This run uses the ASAP7 PDK with modified .lib files. The gates' delay, capacitance and power values were changed, so the results differ from those of the original ASAP7. The other PDK files (.lef, .gds, wire RC) are unchanged.

<file path="src/rtl/alu_pkg.sv">
// Shared opcode, control-width and FSM state definitions for the sequential ALU.
package alu_pkg;

    localparam int CTRL_W = 3;

    localparam logic [CTRL_W-1:0] OP_ADD = 3'd0;
    localparam logic [CTRL_W-1:0] OP_SUB = 3'd1;
    localparam logic [CTRL_W-1:0] OP_MUL = 3'd2;
    localparam logic [CTRL_W-1:0] OP_DIV = 3'd3;
    localparam logic [CTRL_W-1:0] OP_MOD = 3'd4;
    localparam logic [CTRL_W-1:0] OP_AND = 3'd5;
    localparam logic [CTRL_W-1:0] OP_OR  = 3'd6;
    localparam logic [CTRL_W-1:0] OP_XOR = 3'd7;

    typedef enum logic [1:0] {
        ST_IDLE = 2'd0,
        ST_BUSY = 2'd1,
        ST_DONE = 2'd2
    } state_t;

endpackage

</file>
<file path="src/rtl/alu_divider.sv">
// Iterative restoring divider: one quotient bit per cycle, MSB first, WIDTH cycles.
// done, quotient and remainder are valid together on the final iteration cycle.
module alu_divider #(
    parameter int WIDTH = 8
) (
    input  logic             clk,
    input  logic             rst,
    input  logic             start,
    input  logic [WIDTH-1:0] dividend,
    input  logic [WIDTH-1:0] divisor,
    output logic             done,
    output logic [WIDTH-1:0] quotient,
    output logic [WIDTH-1:0] remainder
);

    localparam int CNT_W = $clog2(WIDTH + 1);

    logic             busy;
    logic [CNT_W-1:0] cnt;
    logic [WIDTH-1:0] rem_q;
    logic [WIDTH-1:0] quo_q;
    logic [WIDTH-1:0] dvs_q;
    logic [WIDTH:0]   shifted;
    logic [WIDTH:0]   trial;
    logic [WIDTH-1:0] rem_next;
    logic [WIDTH-1:0] quo_next;

    // A set top bit of trial means the subtraction borrowed: keep the shifted remainder.
    always_comb begin
        shifted  = {rem_q, quo_q[WIDTH-1]};
        trial    = shifted - {1'b0, dvs_q};
        rem_next = trial[WIDTH] ? shifted[WIDTH-1:0] : trial[WIDTH-1:0];
        quo_next = {quo_q[WIDTH-2:0], ~trial[WIDTH]};
    end

    assign done      = busy && (cnt == CNT_W'(1));
    assign quotient  = quo_next;
    assign remainder = rem_next;

    always_ff @(posedge clk) begin
        if (rst) begin
            busy <= 1'b0;
            cnt  <= '0;
        end else if (start) begin
            busy <= 1'b1;
            cnt  <= CNT_W'(WIDTH);
        end else if (busy) begin
            cnt <= cnt - CNT_W'(1);
            if (cnt == CNT_W'(1)) begin
                busy <= 1'b0;
            end
        end
    end

    always_ff @(posedge clk) begin
        if (start) begin
            rem_q <= '0;
            quo_q <= dividend;
            dvs_q <= divisor;
        end else if (busy) begin
            rem_q <= rem_next;
            quo_q <= quo_next;
        end
    end

endmodule

</file>
<file path="src/rtl/alu_seq.sv">
// Handshaked unsigned ALU: single-cycle add/sub/mul/logic, iterative div/mod,
// one operation in flight, result held until the consumer accepts it.
module alu_seq
    import alu_pkg::*;
#(
    parameter int WIDTH = 8
) (
    input  logic              clk_i,
    input  logic              rst_i,
    input  logic              valid_i,
    output logic              ready_o,
    input  logic [CTRL_W-1:0] ctrl_i,
    input  logic [WIDTH-1:0]  data0_i,
    input  logic [WIDTH-1:0]  data1_i,
    output logic              valid_o,
    input  logic              ready_i,
    output logic [WIDTH-1:0]  result_o,
    output logic [WIDTH-1:0]  result_hi_o,
    output logic              carry_o,
    output logic              zero_o,
    output logic              err_o
);

    state_t             state;
    state_t             state_next;
    logic               accept;
    logic               is_div_op;
    logic               div_start;
    logic               div_done;
    logic               mod_q;
    logic [WIDTH-1:0]   div_quo;
    logic [WIDTH-1:0]   div_rem;
    logic [WIDTH-1:0]   div_res;
    logic [WIDTH:0]     sum;
    logic [2*WIDTH-1:0] prod;
    logic [WIDTH-1:0]   calc_lo;
    logic [WIDTH-1:0]   calc_hi;
    logic               calc_carry;
    logic               calc_err;

    assign is_div_op = (ctrl_i == OP_DIV) || (ctrl_i == OP_MOD);
    assign accept    = (state == ST_IDLE) && valid_i;
    assign div_res   = mod_q ? div_rem : div_quo;

    always_ff @(posedge clk_i) begin
        if (rst_i) begin
            state <= ST_IDLE;
        end else begin
            state <= state_next;
        end
    end

    always_comb begin
        state_next = state;
        case (state)
            ST_IDLE: begin
                if (valid_i) begin
                    state_next = (is_div_op && (data1_i != '0)) ? ST_BUSY : ST_DONE;
                end
            end
            ST_BUSY: begin
                if (div_done) begin
                    state_next = ST_DONE;
                end
            end
            ST_DONE: begin
                if (ready_i) begin
                    state_next = ST_IDLE;
                end
            end
            default: state_next = ST_IDLE;
        endcase
    end

    always_comb begin
        ready_o   = (state == ST_IDLE);
        valid_o   = (state == ST_DONE);
        div_start = accept && is_div_op && (data1_i != '0);
    end

    // Single-cycle results; the div/mod entries only matter for a zero divisor.
    always_comb begin
        sum        = {1'b0, data0_i} + {1'b0, data1_i};
        prod       = {{WIDTH{1'b0}}, data0_i} * {{WIDTH{1'b0}}, data1_i};
        calc_lo    = '0;
        calc_hi    = '0;
        calc_carry = 1'b0;
        calc_err   = 1'b0;
        case (ctrl_i)
            OP_ADD: begin
                calc_lo    = sum[WIDTH-1:0];
                calc_carry = sum[WIDTH];
            end
            OP_SUB: begin
                calc_lo    = data0_i - data1_i;
                calc_carry = (data0_i < data1_i);
            end
            OP_MUL: begin
                calc_lo = prod[WIDTH-1:0];
                calc_hi = prod[2*WIDTH-1:WIDTH];
            end
            OP_DIV: begin
                calc_lo  = '1;
                calc_err = 1'b1;
            end
            OP_MOD: begin
                calc_lo  = data0_i;
                calc_err = 1'b1;
            end
            OP_AND:  calc_lo = data0_i & data1_i;
            OP_OR:   calc_lo = data0_i | data1_i;
            OP_XOR:  calc_lo = data0_i ^ data1_i;
            default: calc_lo = '0;
        endcase
    end

    always_ff @(posedge clk_i) begin
        if (rst_i) begin
            result_o    <= '0;
            result_hi_o <= '0;
            carry_o     <= 1'b0;
            zero_o      <= 1'b0;
            err_o       <= 1'b0;
        end else if (accept && !div_start) begin
            result_o    <= calc_lo;
            result_hi_o <= calc_hi;
            carry_o     <= calc_carry;
            zero_o      <= (calc_lo == '0);
            err_o       <= calc_err;
        end else if ((state == ST_BUSY) && div_done) begin
            result_o    <= div_res;
            result_hi_o <= '0;
            carry_o     <= 1'b0;
            zero_o      <= (div_res == '0);
            err_o       <= 1'b0;
        end
    end

    always_ff @(posedge clk_i) begin
        if (accept) begin
            mod_q <= (ctrl_i == OP_MOD);
        end
    end

    alu_divider #(
        .WIDTH(WIDTH)
    ) u_divider (
        .clk      (clk_i),
        .rst      (rst_i),
        .start    (div_start),
        .dividend (data0_i),
        .divisor  (data1_i),
        .done     (div_done),
        .quotient (div_quo),
        .remainder(div_rem)
    );

endmodule

</file>
<file path="config.mk">
export PLATFORM = asap7
export DESIGN_NAME = alu_seq
export DESIGN_NICKNAME = d
export VERILOG_FILES = /design/src/rtl/alu_pkg.sv /design/src/rtl/alu_divider.sv /design/src/rtl/alu_seq.sv
export SDC_FILE = /design/constraint.sdc
export NUM_CORES = 1
export LEC_CHECK = 0
export BUFFER_PORTS_ARGS = -buffer_cell BUFx2_ASAP7_75t_R
export CAP_MARGIN = 15
export CORE_ASPECT_RATIO = 1.25
export CORE_UTILIZATION = 55
export CORNER = TC
export DETAILED_ROUTE_END_ITERATION = 7
export PLACE_DENSITY = 0.75
export RECOVER_POWER = 100
export SLEW_MARGIN = 15
export SYNTH_ARGS = -nofsm -noshare
export SYNTH_HDL_FRONTEND = slang
export SYNTH_SLANG_ARGS = --single-unit
export TC_NLDM_LIB_FILES = /design/modified/asap7sc7p5t_AO_RVT_TT_nldm_211120.lib /design/modified/asap7sc7p5t_INVBUF_RVT_TT_nldm_220122.lib /design/modified/asap7sc7p5t_OA_RVT_TT_nldm_211120.lib /design/modified/asap7sc7p5t_SIMPLE_RVT_TT_nldm_211120.lib /design/modified/asap7sc7p5t_SEQ_RVT_TT_nldm_220123.lib
</file>
<file path="constraint.sdc">
# times in ps, capacitances in fF
create_clock -name clk_i -period 1270 [get_ports clk_i]
set_clock_uncertainty 20 [all_clocks]
set_input_delay 317.5 -clock clk_i [delete_from_list [all_inputs] [get_ports clk_i]]
set_output_delay 317.5 -clock clk_i [all_outputs]
set_load 2 [all_outputs]
</file>
<file path="asap7_excerpts/config.mk">
# Excerpt of asap7/config.mk
# The design's config.mk overrides what is set with ?=.
export DONT_USE_CELLS          = *x1p*_ASAP7* *xp*_ASAP7*
export DONT_USE_CELLS          += SDF* ICG*
export IO_PLACER_H             ?= M4
export IO_PLACER_V             ?= M5
export MIN_ROUTING_LAYER       ?= M2
export MIN_CLK_ROUTING_LAYER   ?= M4
export MAX_ROUTING_LAYER       ?= M7
</file>
<file path="asap7_excerpts/tech.lef">
# Excerpt of asap7/lef/asap7_tech_1x_201209.lef
LAYER M1
  TYPE ROUTING ;
  DIRECTION VERTICAL ;
  PITCH 0.036 ;
  WIDTH 0.018 ;
END M1
LAYER M2
  TYPE ROUTING ;
  DIRECTION HORIZONTAL ;
  WIDTH 0.018 ;
  PITCH 0.045 0.036 ;
END M2
LAYER M3
  TYPE ROUTING ;
  DIRECTION VERTICAL ;
  PITCH 0.036 ;
  WIDTH 0.018 ;
END M3
LAYER M4
  TYPE ROUTING ;
  DIRECTION HORIZONTAL ;
  PITCH 0.048 ;
  WIDTH 0.024 ;
END M4
LAYER M5
  TYPE ROUTING ;
  DIRECTION VERTICAL ;
  PITCH 0.048 ;
  WIDTH 0.024 ;
END M5
LAYER M6
  TYPE ROUTING ;
  DIRECTION HORIZONTAL ;
  PITCH 0.064 ;
  WIDTH 0.032 ;
END M6
LAYER M7
  TYPE ROUTING ;
  DIRECTION VERTICAL ;
  PITCH 0.064 ;
  WIDTH 0.032 ;
  TYPE ROUTING ;
  DIRECTION VERTICAL ;
END M7
# Excerpt of asap7/lef/asap7sc7p5t_28_R_1x_220121a.lef
SITE asap7sc7p5t
  CLASS CORE ;
  SIZE 0.054 BY 0.270 ;
END asap7sc7p5t
</file>
<file path="asap7_excerpts/setRC.tcl">
# Excerpt of asap7/setRC.tcl
# kohm/um and fF/um, for estimates until the routed wires are extracted.
set_layer_rc -layer M2 -resistance 4.62311E-02 -capacitance 1.84542E-01
set_layer_rc -layer M3 -resistance 3.63251E-02 -capacitance 1.53955E-01
set_layer_rc -layer M4 -resistance 2.03083E-02 -capacitance 1.89434E-01
set_layer_rc -layer M5 -resistance 1.93005E-02 -capacitance 1.71593E-01
set_layer_rc -layer M6 -resistance 1.18619E-02 -capacitance 1.76146E-01
set_layer_rc -layer M7 -resistance 1.25311E-02 -capacitance 1.47030E-01
set_wire_rc -signal -resistance 3.23151E-02 -capacitance 1.73323E-01
set_wire_rc -clock -resistance 5.13971E-02 -capacitance 1.44549E-01
</file>
<file path="asap7_excerpts/modified/cells.lib">
/* modified .lib (not the original values) */
/* Excerpt of the modified library that the flow read. It holds, for a selection of cell families,
   the type with the most instances after synthesis of the first run. Some cells of the worst setup
   path after synthesis of the first run are included. Delay tables are given for some arcs of that
   path, cut to the rows and columns near its slews and loads. Of an arc's conditions, only those
   that set its delay on the path are kept. The other tables are samples, cut to their first index
   points. Units and nominal conditions, the same in each file, are given once. Everything else is
   left out. */
/* /design/modified/asap7sc7p5t_AO_RVT_TT_nldm_211120.lib (modified) */
library (asap7sc7p5t_AO_RVT_TT_nldm_211120) {
  delay_model : table_lookup;
  capacitive_load_unit (1,ff);
  leakage_power_unit : "1pW";
  time_unit : "1ps";
  voltage_unit : "1V";
  nom_voltage : 0.7;
  lu_table_template (delay_template_7x7_x1) {
    variable_1 : input_net_transition;
    variable_2 : total_output_net_capacitance;
  }
  cell (AO21x1_ASAP7_75t_R) {
    area : 0.08748;
    leakage_power () {
      value : 74.0131;
    }
    pin (Y) {
      direction : output;
      function : "(A1 * A2) + (B)";
    }
    pin (A1) {
      direction : input;
      capacitance : 0.639429;
      rise_capacitance : 0.639429;
      fall_capacitance : 0.629601;
    }
    pin (A2) {
      direction : input;
      capacitance : 0.655523;
      rise_capacitance : 0.655523;
      fall_capacitance : 0.655051;
    }
    pin (B) {
      direction : input;
      capacitance : 0.656348;
      rise_capacitance : 0.649186;
      fall_capacitance : 0.656348;
    }
  }
  cell (AOI21x1_ASAP7_75t_R) {
    area : 0.11664;
    pin (Y) {
      direction : output;
      function : "(!A1 * !B) + (!A2 * !B)";
      timing () {
        related_pin : "A2";
        timing_sense : negative_unate;
        timing_type : combinational;
        cell_rise (delay_template_7x7_x1) {
          index_1 ("10, 20, 40");
          index_2 ("0.36, 0.72, 1.44");
          values ( \
            "7.7558, 8.83477, 11.0114", \
            "9.47652, 10.7284, 13.049", \
            "11.9125, 13.4341, 16.2306" \
          );
        }
      }
    }
    pin (A1) {
      direction : input;
      capacitance : 1.2794;
      rise_capacitance : 1.26365;
      fall_capacitance : 1.2794;
    }
    pin (A2) {
      direction : input;
      capacitance : 1.10778;
      rise_capacitance : 1.10778;
      fall_capacitance : 1.10683;
    }
    pin (B) {
      direction : input;
      capacitance : 1.30453;
      rise_capacitance : 1.30453;
      fall_capacitance : 1.30226;
    }
  }
}
/* /design/modified/asap7sc7p5t_INVBUF_RVT_TT_nldm_220122.lib (modified) */
library (asap7sc7p5t_INVBUF_RVT_TT_nldm_211120) {
  lu_table_template (delay_template_7x7_x1) {
    variable_1 : input_net_transition;
    variable_2 : total_output_net_capacitance;
  }
  cell (BUFx2_ASAP7_75t_R) {
    area : 0.0729;
    leakage_power () {
      value : 166.44;
    }
    pin (Y) {
      direction : output;
      function : "A";
      timing () {
        related_pin : "A";
        timing_sense : positive_unate;
        timing_type : combinational;
        cell_rise (delay_template_7x7_x1) {
          index_1 ("5, 10, 20, 40");
          index_2 ("5.76, 11.52");
          values ( \
            "22.2949, 32.019", \
            "23.84, 33.5063", \
            "26.4895, 36.1535", \
            "31.1832, 40.8886" \
          );
        }
      }
    }
    pin (A) {
      direction : input;
      capacitance : 0.502222;
      rise_capacitance : 0.502222;
      fall_capacitance : 0.502176;
    }
  }
  cell (INVx1_ASAP7_75t_R) {
    area : 0.04374;
    leakage_power () {
      value : 30.6953;
    }
    pin (Y) {
      direction : output;
      function : "!A";
      timing () {
        related_pin : "A";
        timing_sense : negative_unate;
        timing_type : combinational;
        cell_rise (delay_template_7x7_x1) {
          index_1 ("10, 20");
          index_2 ("0.72, 1.44, 2.88, 5.76");
          values ( \
            "7.04648, 9.40888, 14.0234, 23.2778", \
            "9.39049, 12.3676, 17.1433, 26.2906" \
          );
        }
      }
    }
    pin (A) {
      direction : input;
      capacitance : 0.502142;
      rise_capacitance : 0.502142;
      fall_capacitance : 0.501914;
    }
  }
}
/* /design/modified/asap7sc7p5t_OA_RVT_TT_nldm_211120.lib (modified) */
library (asap7sc7p5t_OA_RVT_TT_nldm_211120) {
  lu_table_template (delay_template_7x7_x1) {
    variable_1 : input_net_transition;
    variable_2 : total_output_net_capacitance;
  }
  cell (OA211x2_ASAP7_75t_R) {
    area : 0.11664;
    leakage_power () {
      value : 96.6521;
    }
    pin (Y) {
      direction : output;
      function : "(A1 * B * C) + (A2 * B * C)";
      timing () {
        related_pin : "A2";
        timing_sense : positive_unate;
        timing_type : combinational;
        cell_fall (delay_template_7x7_x1) {
          index_1 ("5, 10");
          index_2 ("1.44, 2.88, 5.76");
          values ( \
            "21.1437, 23.8039, 28.0637", \
            "22.0343, 24.6866, 28.9378" \
          );
        }
      }
    }
    pin (A1) {
      direction : input;
      capacitance : 0.497854;
      rise_capacitance : 0.492785;
      fall_capacitance : 0.497854;
    }
    pin (A2) {
      direction : input;
      capacitance : 0.527246;
      rise_capacitance : 0.526984;
      fall_capacitance : 0.527246;
    }
    pin (B) {
      direction : input;
      capacitance : 0.401688;
      rise_capacitance : 0.401688;
      fall_capacitance : 0.3953;
    }
    pin (C) {
      direction : input;
      capacitance : 0.412543;
      rise_capacitance : 0.412543;
      fall_capacitance : 0.403773;
    }
  }
}
/* /design/modified/asap7sc7p5t_SIMPLE_RVT_TT_nldm_211120.lib (modified) */
library (asap7sc7p5t_SIMPLE_RVT_TT_nldm_211120) {
  lu_table_template (delay_template_7x7_x1) {
    variable_1 : input_net_transition;
    variable_2 : total_output_net_capacitance;
  }
  power_lut_template (power_template_7x7_x1) {
    variable_1 : input_transition_time;
    variable_2 : total_output_net_capacitance;
  }
  cell (AND2x2_ASAP7_75t_R) {
    area : 0.08748;
    leakage_power () {
      value : 137.803;
    }
    pin (Y) {
      direction : output;
      function : "(A * B)";
      timing () {
        related_pin : "B";
        timing_sense : positive_unate;
        timing_type : combinational;
        cell_fall (delay_template_7x7_x1) {
          index_1 ("20, 40, 80");
          index_2 ("1.44, 2.88");
          values ( \
            "17.0607, 19.2247", \
            "21.5828, 23.8219", \
            "27.9521, 30.3375" \
          );
        }
      }
    }
    pin (A) {
      direction : input;
      capacitance : 0.401161;
      rise_capacitance : 0.401161;
      fall_capacitance : 0.390185;
    }
    pin (B) {
      direction : input;
      capacitance : 0.436847;
      rise_capacitance : 0.436601;
      fall_capacitance : 0.436847;
    }
  }
  cell (FAx1_ASAP7_75t_R) {
    area : 0.20412;
    leakage_power () {
      value : 154.898;
    }
    pin (CON) {
      direction : output;
      function : "(!A * !B) + (!A * !CI) + (!B * !CI)";
      internal_power () {
        related_pin : "CI";
        when : "(!A * B)";
        rise_power (power_template_7x7_x1) {
          index_1 ("5, 10");
          index_2 ("0.72, 1.44, 2.88");
          values ( \
            "0.181167, 0.18187, 0.182537", \
            "0.179885, 0.180505, 0.181324" \
          );
        }
      }
    }
    pin (SN) {
      direction : output;
      function : "(A * B * !CI) + (A * !B * CI) + (!A * B * CI) + (!A * !B * !CI)";
    }
    pin (A) {
      direction : input;
      capacitance : 1.75388;
      rise_capacitance : 1.75036;
      fall_capacitance : 1.75388;
    }
    pin (B) {
      direction : input;
      capacitance : 1.91684;
      rise_capacitance : 1.91603;
      fall_capacitance : 1.91684;
    }
    pin (CI) {
      direction : input;
      capacitance : 1.43468;
      rise_capacitance : 1.43261;
      fall_capacitance : 1.43468;
    }
  }
  cell (MAJx2_ASAP7_75t_R) {
    area : 0.13122;
    pin (Y) {
      direction : output;
      function : "(A * B) + (A * C) + (B * C)";
      timing () {
        related_pin : "C";
        timing_sense : positive_unate;
        timing_type : combinational;
        when : "(!A * B)";
        cell_fall (delay_template_7x7_x1) {
          index_1 ("5, 10, 20");
          index_2 ("1.44, 2.88, 5.76");
          values ( \
            "20.598, 23.297, 27.7465", \
            "21.8328, 24.5352, 28.984", \
            "24.0206, 26.7237, 31.1721" \
          );
        }
      }
    }
    pin (A) {
      direction : input;
      capacitance : 0.573713;
      rise_capacitance : 0.573364;
      fall_capacitance : 0.573713;
    }
    pin (B) {
      direction : input;
      capacitance : 1.0826;
      rise_capacitance : 1.07402;
      fall_capacitance : 1.0826;
    }
    pin (C) {
      direction : input;
      capacitance : 0.92065;
      rise_capacitance : 0.92065;
      fall_capacitance : 0.919851;
    }
  }
  cell (NAND2x1_ASAP7_75t_R) {
    area : 0.08748;
    leakage_power () {
      value : 52.0042;
    }
    pin (Y) {
      direction : output;
      function : "(!A) + (!B)";
      timing () {
        related_pin : "A";
        timing_sense : negative_unate;
        timing_type : combinational;
        cell_rise (delay_template_7x7_x1) {
          index_1 ("5, 10, 20");
          index_2 ("0.72, 1.44, 2.88");
          values ( \
            "6.4338, 8.27161, 11.8561", \
            "7.49735, 9.39548, 12.968", \
            "9.76543, 11.6278, 15.2446" \
          );
        }
      }
    }
    pin (A) {
      direction : input;
      capacitance : 0.821852;
      rise_capacitance : 0.821852;
      fall_capacitance : 0.791796;
    }
    pin (B) {
      direction : input;
      capacitance : 0.821975;
      rise_capacitance : 0.82074;
      fall_capacitance : 0.821975;
    }
  }
  cell (NOR2x1_ASAP7_75t_R) {
    area : 0.08748;
    leakage_power () {
      value : 96.0135;
    }
    pin (Y) {
      direction : output;
      function : "(!A * !B)";
      timing () {
        related_pin : "A";
        timing_sense : negative_unate;
        timing_type : combinational;
        cell_rise (delay_template_7x7_x1) {
          index_1 ("5, 10, 20");
          index_2 ("0.72, 1.44, 2.88");
          values ( \
            "5.03291, 6.55435, 9.55161", \
            "5.84828, 7.38173, 10.3946", \
            "7.14286, 8.8492, 11.8782" \
          );
        }
      }
    }
    pin (A) {
      direction : input;
      capacitance : 1.14155;
      rise_capacitance : 1.09867;
      fall_capacitance : 1.14155;
    }
    pin (B) {
      direction : input;
      capacitance : 1.15959;
      rise_capacitance : 1.15959;
      fall_capacitance : 1.15677;
    }
  }
  cell (OR3x1_ASAP7_75t_R) {
    area : 0.08748;
    leakage_power () {
      value : 63.2234;
    }
    pin (Y) {
      direction : output;
      function : "(A) + (B) + (C)";
    }
    pin (A) {
      direction : input;
      capacitance : 0.550103;
      rise_capacitance : 0.550103;
      fall_capacitance : 0.548153;
    }
    pin (B) {
      direction : input;
      capacitance : 0.514348;
      rise_capacitance : 0.503821;
      fall_capacitance : 0.514348;
    }
    pin (C) {
      direction : input;
      capacitance : 0.514614;
      rise_capacitance : 0.503105;
      fall_capacitance : 0.514614;
    }
  }
  cell (OR4x1_ASAP7_75t_R) {
    area : 0.10206;
    pin (Y) {
      direction : output;
      function : "(A) + (B) + (C) + (D)";
      timing () {
        related_pin : "D";
        timing_sense : positive_unate;
        timing_type : combinational;
        cell_fall (delay_template_7x7_x1) {
          index_1 ("5, 10, 20");
          index_2 ("0.72, 1.44");
          values ( \
            "37.0407, 41.1522", \
            "38.0614, 42.1602", \
            "39.9445, 44.0644" \
          );
        }
      }
    }
    pin (A) {
      direction : input;
      capacitance : 0.554443;
      rise_capacitance : 0.554443;
      fall_capacitance : 0.551023;
    }
    pin (B) {
      direction : input;
      capacitance : 0.513225;
      rise_capacitance : 0.503199;
      fall_capacitance : 0.513225;
    }
    pin (C) {
      direction : input;
      capacitance : 0.509433;
      rise_capacitance : 0.499437;
      fall_capacitance : 0.509433;
    }
    pin (D) {
      direction : input;
      capacitance : 0.527526;
      rise_capacitance : 0.515957;
      fall_capacitance : 0.527526;
    }
  }
  cell (XNOR2x2_ASAP7_75t_R) {
    area : 0.16038;
    leakage_power () {
      value : 175.037;
    }
    pin (Y) {
      direction : output;
      function : "(A * B) + (!A * !B)";
      timing () {
        related_pin : "B";
        timing_sense : negative_unate;
        timing_type : combinational;
        when : "!A";
        cell_fall (delay_template_7x7_x1) {
          index_1 ("5, 10, 20");
          index_2 ("1.44, 2.88, 5.76");
          values ( \
            "25.9384, 28.7157, 33.2311", \
            "27.066, 29.8175, 34.337", \
            "29.061, 31.8311, 36.3445" \
          );
        }
      }
      internal_power () {
        related_pin : "B";
        when : "!A";
        rise_power (power_template_7x7_x1) {
          index_1 ("5, 10");
          index_2 ("1.44, 2.88");
          values ( \
            "0.254639, 0.258715", \
            "0.252581, 0.256487" \
          );
        }
      }
    }
    pin (A) {
      direction : input;
      capacitance : 0.836483;
      rise_capacitance : 0.832818;
      fall_capacitance : 0.836483;
    }
    pin (B) {
      direction : input;
      capacitance : 0.808699;
      rise_capacitance : 0.808699;
      fall_capacitance : 0.718762;
    }
  }
}
/* /design/modified/asap7sc7p5t_SEQ_RVT_TT_nldm_220123.lib (modified) */
library (asap7sc7p5t_SEQ_RVT_TT_nldm_220123) {
  lu_table_template (delay_template_7x7) {
    variable_1 : input_net_transition;
    variable_2 : total_output_net_capacitance;
  }
  power_lut_template (passive_power_template_7x1) {
    variable_1 : input_transition_time;
  }
  cell (DFFHQNx1_ASAP7_75t_R) {
    area : 0.2916;
    leakage_power () {
      value : 158.519;
    }
    pin (QN) {
      direction : output;
      function : "IQN";
      timing () {
        related_pin : "CLK";
        timing_sense : non_unate;
        timing_type : rising_edge;
        cell_rise (delay_template_7x7) {
          index_1 ("5, 10, 20");
          index_2 ("0.72, 1.44");
          values ( \
            "37.0396, 40.8892", \
            "38.4029, 42.2569", \
            "40.977, 44.832" \
          );
        }
      }
    }
    pin (CLK) {
      direction : input;
      capacitance : 0.41302;
      rise_capacitance : 0.412786;
      fall_capacitance : 0.41302;
      internal_power () {
        when : "(!D * !QN)";
        fall_power (passive_power_template_7x1) {
          index_1 ("5, 10");
          values ( \
            "0.367256, 0.365059" \
          );
        }
      }
    }
    pin (D) {
      direction : input;
      capacitance : 0.486175;
      rise_capacitance : 0.486175;
      fall_capacitance : 0.483464;
    }
    ff (IQN,IQNN) {
      clocked_on : "CLK";
      next_state : "!D";
    }
  }
}
</file>
# results with the modified .lib
Yosys cells after proc, flatten, opt, wreduce, memory -nomap -nowiden --
Index checks and enable logic that the tools add are counted.
Word-level totals: input bits 23, bits in registers 51, logic and storage cells 82
Operators by class: $mul 1, reductions and logical operators 19, add/sub/neg operators 4, bitwise operators 4, magnitude comparators 1, eq/ne operators 13, muxes and demuxes 27
Operators with widths (number):
- $mux 8 | 9
- $pmux 8 s8 | 1
- $logic_not 8->1 | 2
- $mul 8x8->16 | 1
- $eq 3x3->1 const B | 4
- $add 8x8->9 | 1
- $mux 1 | 9
- $sub 9x8->9 | 1
- $and 8x8->8 | 1
- $lt 8x8->1 | 1
- $mux 2 | 4
- $mux 4 | 2
- $or 8x8->8 | 1
- $reduce_bool 8->1 | 1
- $sub 8x8->8 | 1
- $xor 8x8->8 | 1
- $logic_and 1x1->1 | 7
- $eq 3x2->1 const B | 2
- $pmux 2 s3 | 1
- $eq 4x1->1 const B | 1
- $ne 2x2->1 const B | 2
- $reduce_bool 2->1 | 2
- $reduce_or 2->1 | 2
- $sub 4x1->4 const B | 1
- other kinds (11) | 11

Depth between registers and ports, before layout --
Gate-level depths: netlist of the first run.
depth after elaboration 7, depth in mapped cells 19, mapped depth without buffers 19

Hierarchy --
A second synthesis of the first run with hierarchy kept.
Second synthesis, totals: cells, all modules 781, area, all modules 89.157 sq um
Modules (own cells, without submodules):
- alu_seq | area an instance 62.679 sq um, sequential area each 6.415 sq um, cells an instance 567, instances 1
- alu_divider | area an instance 26.477 sq um, sequential area each 8.456 sq um, cells an instance 214, instances 1

Worst setup path before layout of the first run --
Ideal clock, no wire load.
kind in2reg, start point in data1_i[7], end point reg result_hi_o[3], stages on the path 17, path slack 479.9 ps, arrival time 754.0 ps, data required time 1233.9 ps, path buffers 2, cell sequence BUFx2 > BUFx2 > AND2x2 > XNOR2x2 > XNOR2x2 > FAx1 > INVx1 > FAx1 > INVx1 > FAx1 > AND2x2 > MAJx2 > OR2x2 > MAJx2 > OA211x2 > OR4x1 > AOI21x1
On the way: cells in the longest elaborated chain, start to end 5, elaborated cells on any way between the ends 8, classes of those cells mul (1); mux (2); reduce/logical (5)
RTL lines:
- start, declared | RTL line alu_seq.sv:14 | input logic [WIDTH-1:0] data1_i,
- branches (longest 5 deep; another with $mul 8x8->16)
- end signal, assigned | RTL line alu_seq.sv:126 | result_hi_o <= calc_hi;
- end, declared | RTL line alu_seq.sv:18 | output logic [WIDTH-1:0] result_hi_o,
Several ways; the timed one is not identified. A chain may end at the register's enable or synchronous reset.

Worst setup path in the final report of the first run --
start point in data1_i[6], end point reg result_hi_o[6]
The elaborated chain is that of the path after synthesis.

Use of the excerpt's cells after synthesis of the first run --
Cells by type:
- INVx1 | number 108, area 4.724 sq um
- AND2x2 | number 71, area 6.211 sq um
- NAND2x1 | number 62, area 5.424 sq um
- DFFHQNx1 | number 51, area 14.872 sq um
- XNOR2x2 | number 47, area 7.538 sq um
- FAx1 | number 46, area 9.390 sq um
- BUFx2 | number 45, area 3.280 sq um
- AO21x1 | number 42, area 3.674 sq um
- OA211x2 | number 33, area 3.849 sq um
- NOR2x1 | number 26, area 2.274 sq um
- OR3x1 | number 26, area 2.274 sq um
- MAJx2 | number 20, area 2.624 sq um
- AOI21x1 | number 10, area 1.166 sq um
- OR4x1 | number 7, area 0.714 sq um
- types not in the excerpt (25) | number 169, area 21.476 sq um
- all cells | number 763, area 89.492 sq um

Worst setup path after synthesis of the first run, arc by arc --
Ideal clock, no wire load.
Start of the path: kind in2reg, input arrival 317.5 ps
Arc by arc:
- BUFx2 | timing arc A to Y, edges rise to rise, input slew 0.0 ps, fanout 10, output load 7.17 fF, cell delay 23.1 ps
- BUFx2 | timing arc A to Y, edges rise to rise, input slew 29.4 ps, fanout 10, output load 6.23 fF, cell delay 29.5 ps
- AND2x2 | timing arc B to Y, edges rise to rise, input slew 26.2 ps, fanout 2, output load 1.73 fF, cell delay 18.5 ps
- XNOR2x2 | timing arc B to Y, edges rise to fall, input slew 9.4 ps, fanout 1, output load 0.72 fF, cell delay 25.5 ps
- XNOR2x2 | timing arc B to Y, edges fall to rise, input slew 7.3 ps, fanout 1, output load 1.92 fF, cell delay 22.8 ps
- FAx1 | timing arc B to SN, edges rise to fall, input slew 11.0 ps, fanout 1, output load 0.50 fF, cell delay 26.1 ps
- INVx1 | timing arc A to Y, edges fall to rise, input slew 16.4 ps, fanout 1, output load 1.92 fF, cell delay 12.9 ps
- FAx1 | timing arc B to SN, edges rise to fall, input slew 16.8 ps, fanout 1, output load 0.50 fF, cell delay 27.4 ps
- INVx1 | timing arc A to Y, edges fall to rise, input slew 16.4 ps, fanout 1, output load 1.92 fF, cell delay 12.9 ps
- FAx1 | timing arc B to SN, edges rise to fall, input slew 16.8 ps, fanout 5, output load 3.88 fF, cell delay 75.7 ps
- AND2x2 | timing arc B to Y, edges fall to fall, input slew 60.9 ps, fanout 2, output load 1.78 fF, cell delay 25.5 ps
- MAJx2 | timing arc C to Y, edges fall to fall, input slew 9.0 ps, fanout 2, output load 1.47 fF, cell delay 21.6 ps
- OR2x2 | timing arc B to Y, edges fall to fall, input slew 10.1 ps, fanout 2, output load 1.76 fF, cell delay 25.1 ps
- MAJx2 | timing arc C to Y, edges fall to fall, input slew 12.4 ps, fanout 1, output load 0.53 fF, cell delay 20.6 ps
- OA211x2 | timing arc A2 to Y, edges fall to fall, input slew 7.8 ps, fanout 1, output load 0.53 fF, cell delay 20.0 ps
- OR4x1 | timing arc D to Y, edges fall to fall, input slew 8.3 ps, fanout 1, output load 1.11 fF, cell delay 39.9 ps
- AOI21x1 | timing arc A2 to Y, edges fall to rise, input slew 17.0 ps, fanout 1, output load 0.49 fF, cell delay 9.4 ps
End of the path: arrival time 754.0 ps, data required time 1233.9 ps, path slack 479.9 ps

# results with the modified .lib
==> impl_metrics.json, run 1 <==
{
  "status": "finished, final reports clean",
  "synthesis.area_sq_um": 89.5,
  "drv_cap": 0,
  "max_freq_mhz": 1290,
  "slowest_delay_ps": 95,
  "hold_path_class": "register to register",
  "finalHoldViolations": 0,
  "peakVddDrop_mv": 0.821,
  "firstDrtPassIters": 4,
  "synth_ff_type": "DFFHQNx1",
  "endpoint_kind": "register",
  "dpl_cell_area_sq_um": 91.6,
  "syn_inst": 763,
  "path_delay_family": "adder cells",
  "yosysUniqueCellTypes": 39,
  "htreeDepth": 2,
  "post-place-ws_ps": 444,
  "worstMarginPinSlew_ps": 150,
  "nets": 831,
  "diodes": 0,
  "clk_pin_slew_ps": 23,
  "ys_ff_latch": 51,
  "holdWs_ps": 18.4,
  "yosys_warnings": 1,
  "worst-path-buf-inv": 4,
  "leakagePower_nw": 52.2,
  "critPathArrivalTime_ps": 791,
  "routabilityCongestion": 0.583,
  "fill_cells": 863,
  "cts_buffers": 5,
  "area_growth_pct": 3.36,
  "post-dp-hpwl_um": 1440,
  "internal-power_mw": 0.130,
  "dr.first_iter.drc_count": 109,
  "path_cells": "BUFx2 > AND2x2 > FAx1 > INVx1 > FAx1 > INVx1 > FAx1 > INVx1 > FAx1 > OA211x2 > AO21x1 > AO211x2 > AND3x1 > MAJx2 > MAJx2 > XOR2x2 > OAI22x1",
  "fp.dieH_um": 16.3,
  "topRoutingLayerUsed": "M5",
  "vias_per_cell": 7.60,
  "switching_share": 0.511,
  "place.port_buffers": 43,
  "ctsLongestPathBuffers": 2,
  "finalPower_mw": 0.265,
  "m2_length_um": 650,
  "clk_latency_ps": 48,
  "ctsHoldBuffers": 0,
  "crit_fanout": 21,
  "post-route-min-period_ps": 772,
  "cts_tree": "built",
  "worst_setup_path_start_kind": "input port",
  "p_clk_frac": 0.096,
  "post-route-worst-setup-slack_ps": 498,
  "layout_common_cells": "108 x INVx1, 71 x AND2x2, 62 x NAND2x1",
  "seqPwrFrac": 0.199,
  "cts.sinks": 51,
  "postCtsSetupBuffers": 0,
  "fin_area_sq_um": 92.5,
  "grt_start_max_net_pins": 31,
  "p_per_area_nw_per_um2": 2870,
  "crit_type": "input port to register",
  "period_share": 0.608,
  "required_ps": 1288,
  "num_rows": 52,
  "drc_errors": 0,
  "ios": 44,
  "cpMostUsedCell": "FAx1",
  "initial_utilization": 0.562,
  "power_switching_mw": 0.136,
  "wl_um": 1840,
  "design.die.area_sq_um": 218,
  "slowest_stage": "FAx1",
  "grt.total_usage": 0.103,
  "dr_wl_m3_um": 973,
  "grt_setup_unrepaired": "false",
  "slew_viol_final": 0,
  "grt_pass1_wl_um": 2950,
  "synthesis.nets": 832,
  "setup_viol": 0,
  "synth_seq_area_share": 0.166,
  "cts_resized": 0,
  "overflow": 0,
  "routedWlPerCell_um": 2.12,
  "grt_pass1_vias": 5989,
  "wl_m4_um": 193,
  "root_buffer": "BUFx4",
  "drive_gt1_frac": 0.377,
  "ant_nets": 0,
  "final_common_cell": "INVx1",
  "max_slew_margin": 0.532,
  "core_sq_um": 159,
  "pwr-share-comb": 0.705,
  "fin_setup_tns_ps": 0,
  "synth_area_per_cell_sq_um": 0.117,
  "die_x_um": 13.4,
  "vias": 6578,
  "ys_async_sr_fraction": 0
}
final timing paths:
path | startpoint | to | slack, ps | depth (start not counted)
min | result_hi_o[5] | result_hi_o[5] | 18 | 1
max reg2reg | u_divider.quo_q[7] | zero_o | 885 | 13
min reg2reg | result_hi_o[5] | result_hi_o[5] | 18 | 1
max | data1_i[6] | result_hi_o[6] | 498 | 17
worst register-to-register path, stage delays in order, from the launching register on:
cell	delay, ps
DFFHQNx1	54
AND2x2	24
FAx1	16
INVx1	13
FAx1	16
INVx1	14
FAx1	25
MAJx2	27
OA21x2	16
OR3x1	54
AND5x1	40
OR3x1	21
AND4x1	22
AO22x2	15
routing by layer:
metal | global-route usage | vias up
M7 | 0 | -
M6 | 0 | 0
M5 | 0.0126 | 0
M4 | 0.0194 | 25
M3 | 0.225 | 412
M2 | 0.238 | 3690
M1 | - | 2451
power by group through the flow:
stage	logic, mW	clock network [mW]	registers (mW)
detailed placement	0.186	0	0.0540
global route	0.197	0.0269	0.0535
floorplan	0.170	0	0.0510
global placement	0.183	0	0.0539
CTS	0.186	0.0260	0.0528
finish	0.187	0.0255	0.0528
sequential cells by signal, indices dropped and copies added, names as in the netlist:
name	cells
zero_o	1
state	2
u_divider.quo_q	8
u_divider.dvs_q	8
u_divider.cnt	4
mod_q	1
carry_o	1
result_o	8
err_o	1
u_divider.busy	1
result_hi_o	8
u_divider.rem_q	8
Yosys cell counts (4+ instances only):
library cell | instances | area (sq um)
AND5x1 | 4 | 0.467
BUFx6f | 4 | 0.583
NAND2x1 | 62 | 5.42
FAx1 | 46 | 9.39
AND3x1 | 27 | 2.36
INVx1 | 108 | 4.72
BUFx2 | 45 | 3.28
XNOR2x2 | 47 | 7.54
XOR2x2 | 18 | 2.89
MAJx2 | 20 | 2.62
OA21x2 | 17 | 1.74
AO221x1 | 8 | 1.17
NOR2x1 | 26 | 2.27
OAI21x1 | 8 | 0.933
DFFHQNx1 | 51 | 14.9
AOI21x1 | 10 | 1.17
OR4x1 | 7 | 0.714
OR3x1 | 26 | 2.27
OR2x2 | 16 | 1.40
AO21x1 | 42 | 3.67
AND2x2 | 71 | 6.21
AO22x1 | 6 | 0.787
AO32x1 | 10 | 1.17
AND4x1 | 11 | 1.12
OA22x2 | 4 | 0.583
AOI211x1 | 8 | 1.40
OA211x2 | 33 | 3.85
OAI22x1 | 6 | 0.875
layout make-up:
cell class                      count  area, sq um  area share
Tap cell                          104         3.03      0.0328
Sequential cell                    51         14.9       0.161
Clock inverter                      1       0.0729    0.000788
Timing Repair Buffer               43         3.13      0.0339
Clock buffer                        6        0.831     0.00898
Inverter                          108         4.72      0.0511
Multi-Input combinational cell    553         65.8       0.712
through the flow:
stage          std cells   util
2_1_floorplan        763      -
3_3_place_gp         859  0.575
3_5_place_dp         859  0.575
4_1_cts              866  0.581
5_1_grt              866  0.581
6_report             866  0.581
cells by family after synthesis:
kind of cell	Yosys count	share of synthesized area
AND/OR/NAND/NOR	253	0.253
AO/OA/AOI/OAI	169	0.232
buffers and inverters	159	0.0982
adder cells (fa/ha/maj)	66	0.134
XOR/XNOR	65	0.116
flip-flops	51	0.166
Note: power is estimated with default switching activity, not from simulation.
==> run 2, diff against run 1 <==
PLACE_DENSITY = 0.78   (was 0.75)
clock period = 670 ps   (was 1270 ps; I/O delays follow)
# results with the modified .lib
==> impl_metrics.json, run 2 (synthesis gave the netlist of run 1 again) <==
{
  "status": "finished, final reports clean",
  "routabilityCongestion": 0.589,
  "path_cells": "BUFx2 > NAND2x1 > FAx1 > FAx1 > XOR2x2 > FAx1 > INVx1 > FAx1 > XOR2x2 > XNOR2x2 > AO32x1 > OR3x1 > OR5x1 > NAND2x1 > AO22x2",
  "post-route-min-period_ps": 601,
  "post-place-ws_ps": 20.4,
  "crit_type": "input port to register",
  "final_common_cell": "INVx1",
  "rr_endpoint": "zero_o",
  "drc_errors": 0,
  "dp_cells": 869,
  "crit_fanout": 15,
  "postCtsSetupBuffers": 0,
  "critPathArrivalTime_ps": 620,
  "initial_utilization": 0.562,
  "required_ps": 689,
  "routedWlPerCell_um": 2.07,
  "leakagePower_nw": 52.8,
  "cpMostUsedCell": "FAx1",
  "grt_pass1_vias": 6133,
  "vias_per_cell": 7.42,
  "clk_latency_ps": 49,
  "post-route-worst-setup-slack_ps": 68.9,
  "ios": 44,
  "overflow": 0,
  "endpoint_kind": "register",
  "wl_um": 1810,
  "hold_end": "result_hi_o[5]",
  "htreeDepth": 2,
  "min_path_cells": 1,
  "finalPower_mw": 0.499,
  "fin_area_sq_um": 93.1,
  "ctsHoldBuffers": 0,
  "worst_r2r_path_depth": 13,
  "worst-path-buf-inv": 2,
  "vias": 6511,
  "area_growth_pct": 4.07,
  "root_buffer": "BUFx4",
  "grt_pass1_wl_um": 2950,
  "fin_setup_tns_ps": 0,
  "firstDrtPassIters": 4,
  "fp.dieH_um": 16.3,
  "cts_resized": 0,
  "clk_pin_slew_ps": 22,
  "slowest_stage": "FAx1",
  "finalHoldViolations": 0,
  "utilization": 0.585,
  "place.port_buffers": 43,
  "grt_setup_unrepaired": "false",
  "wl_m4_um": 177,
  "layout_common_cells": "109 x INVx1, 71 x AND2x2, 62 x NAND2x1",
  "period_share": 0.897,
  "hp-start": "result_hi_o[5]",
  "max_slew_margin": 0.530,
  "max_freq_mhz": 1660,
  "worstMarginPinSlew_ps": 150,
  "slew_viol_final": 0,
  "grt_start_max_net_pins": 31,
  "stdcell_count": 877,
  "dpl_cell_area_sq_um": 92.5,
  "die_x_um": 13.4,
  "ctsLongestPathBuffers": 2,
  "drive_gt1_frac": 0.384,
  "dr_wl_m3_um": 968,
  "r2r-start": "u_divider.quo_q[7]",
  "cp-startpoint": "data1_i[2]",
  "design.die.area_sq_um": 218,
  "ant_nets": 0,
  "r2r_slack_ps": 281,
  "post-dp-hpwl_um": 1460,
  "diodes": 0,
  "core_sq_um": 159,
  "peakVddDrop_mv": 1.64,
  "setup_viol": 0,
  "slowest_delay_ps": 61,
  "drv_cap": 0,
  "nets": 841,
  "worst_setup_path_start_kind": "input port",
  "holdWs_ps": 18.4,
  "path_delay_family": "adder cells",
  "hold_path_class": "register to register",
  "grt.total_usage": 0.103,
  "m2_length_um": 643,
  "num_rows": 52,
  "cts_buffers": 5,
  "cts.sinks": 51,
  "dr.first_iter.drc_count": 166,
  "p_per_area_nw_per_um2": 5350,
  "cts_tree": "built"
}
==> run 2: area by class of cell <==
class	instances	area (sq um)
Clock buffer	5	0.510
Clock inverter	3	0.190
Fill cell	855	66.1
Inverter	108	4.72
Multi-Input combinational cell	553	65.8
Sequential cell	51	14.9
Tap cell	104	3.03
Timing Repair Buffer	53	3.98
==> run 2: how the worst max path moves through the flow <==
stage / end / depth (start not counted)
floorplan: result_hi_o[3] / 17
global placement: zero_o / 15
CTS: zero_o / 15
detailed placement: zero_o / 15
finish: zero_o / 15
global route: zero_o / 15
==> run 2: power by group <==
| part | leakage (nW) | total, mW | switching, mW | internal, mW |
|---|---|---|---|---|
| sequential | 7.93 | 0.100 | 0.0204 | 0.0797 |
| clock | 0.836 | 0.0398 | 0.0266 | 0.0132 |
| combinational | 44.0 | 0.359 | 0.212 | 0.147 |
| total | 52.8 | 0.499 | 0.259 | 0.240 |
==> run 2: layer usage <==
layer / track usage / share of wire / vias up
M1: - / - / 2473
M2: 0.233 / 0.35 / 3592
M3: 0.226 / 0.53 / 422
M4: 0.0185 / 0.098 / 24
M5: 0.0181 / 0.014 / 0
M6: 0 / 0 / 0
M7: 0 / 0 / -
==> run 3, diff against run 2 <==
PLACE_DENSITY = 0.75   (was 0.78)
clock period = 700 ps   (was 670 ps; I/O delays follow)
# results with the modified .lib
==> impl_metrics.json, run 3 (synthesis gave the netlist of run 1 again) <==
{
  "finalPower_mw": 0.479,
  "required_ps": 718,
  "period_share": 0.898,
  "design.die.area_sq_um": 218,
  "cts_buffers": 5,
  "area_growth_pct": 4.28,
  "grt_pass1_wl_um": 2940,
  "hold_path_class": "register to register",
  "crit_type": "input port to register",
  "ctsLongestPathBuffers": 2,
  "slowest_stage": "FAx1",
  "final_common_cell": "INVx1",
  "diodes": 0,
  "fill_cells": 821,
  "cts.sinks": 51,
  "path_delay_family": "adder cells",
  "ios": 44,
  "place.port_buffers": 43,
  "htreeDepth": 2,
  "utilization": 0.586,
  "grt_setup_unrepaired": "false",
  "drv_cap": 0,
  "worstMarginPinSlew_ps": 144,
  "drc_errors": 0,
  "multi_input_area_sq_um": 65.8,
  "initial_utilization": 0.562,
  "ctsHoldBuffers": 0,
  "routedWlPerCell_um": 2.04,
  "finalHoldViolations": 0,
  "cts_resized": 0,
  "vias": 6532,
  "drive_gt1_frac": 0.386,
  "wl_um": 1790,
  "routabilityCongestion": 0.582,
  "nets": 841,
  "ant_nets": 0,
  "layout_common_cells": "108 x INVx1, 71 x AND2x2, 62 x NAND2x1",
  "dr.first_iter.drc_count": 185,
  "status": "finished, final reports clean",
  "dp_cells": 869,
  "post-route-min-period_ps": 629,
  "post-dp-hpwl_um": 1440,
  "holdWs_ps": 18.3,
  "critPathArrivalTime_ps": 646,
  "worst_setup_path_start_kind": "input port",
  "fp.dieH_um": 16.3,
  "grt.total_usage": 0.103,
  "p_per_area_nw_per_um2": 5130,
  "overflow": 0,
  "die_x_um": 13.4,
  "crit_fanout": 15,
  "vias_per_cell": 7.45,
  "register_area_sq_um": 14.9,
  "cts_tree": "built",
  "num_rows": 52,
  "max_freq_mhz": 1590,
  "slew_viol_final": 0,
  "cpMostUsedCell": "FAx1",
  "stdcell_count": 877,
  "clk_pin_slew_ps": 22,
  "core_sq_um": 159,
  "clk_latency_ps": 49,
  "grt_start_max_net_pins": 31,
  "worst-path-buf-inv": 4,
  "peakVddDrop_mv": 1.51,
  "grt_pass1_vias": 6053,
  "endpoint_kind": "register",
  "postCtsSetupBuffers": 0,
  "setup_viol": 0,
  "path_cells": "BUFx2 > AND2x2 > FAx1 > INVx1 > FAx1 > INVx1 > FAx1 > INVx1 > FAx1 > OA211x2 > AO21x1 > AO211x2 > AND3x1 > MAJx2 > MAJx2 > XOR2x2 > OAI22x1",
  "firstDrtPassIters": 4,
  "slowest_delay_ps": 96,
  "fin_setup_tns_ps": 0,
  "leakagePower_nw": 53.2,
  "max_slew_margin": 0.551,
  "root_buffer": "BUFx4"
}
==> run 3: final timing paths <==
path	from	to	slack [ps]	cells after the start
max	data1_i[2]	result_hi_o[6]	71	17
min	result_hi_o[6]	result_hi_o[6]	18	1
max reg2reg	u_divider.quo_q[7]	zero_o	316	13
min reg2reg	result_hi_o[6]	result_hi_o[6]	18	1
==> run 3: worst register-to-register path: stages (launching register included) <==
cell and delay, ps:
DFFHQNx1 54, AND2x2 22, FAx1 17, INVx1 14, FAx1 17, INVx1 14
FAx1 23, MAJx2 26, OA21x2 15, OR3x1 54, AND5x1 39, OR3x1 22
AND4x1 22, AO22x2 16
==> run 3: final cells by class <==
class,count,share of cell area
inverters,108,0.0506
flip-flops and latches,51,0.159
multi-input cells,553,0.705
clock inverters,2,0.00203
well taps,104,0.0325
repair buffers,53,0.0428
clock buffers,6,0.00734
==> run 3: metrics by stage <==
step / worst slack [ps] / instance area [sq um]
after CTS: 73.5 / 93.3
final: 71.4 / 93.3
after global placement: 35.3 / 92.5
after detailed placement: 18.3 / 92.5
after floorplan: 52.4 / 89.5
after global routing: 54.4 / 93.3
==> run 3: routing by layer <==
metal / vias up / GRT usage / wire (um)
M1: 2471 / - / -
M2: 3616 / 0.243 / 674
M3: 420 / 0.217 / 918
M4: 25 / 0.0183 / 174
M5: 0 / 0.0165 / 26
M6: 0 / 0 / 0
M7: - / 0 / 0
==> run 3: power breakdown <==
part	internal, mW	switching, mW
logic	0.140	0.200
registers	0.0763	0.0191
clock network	0.0170	0.0263
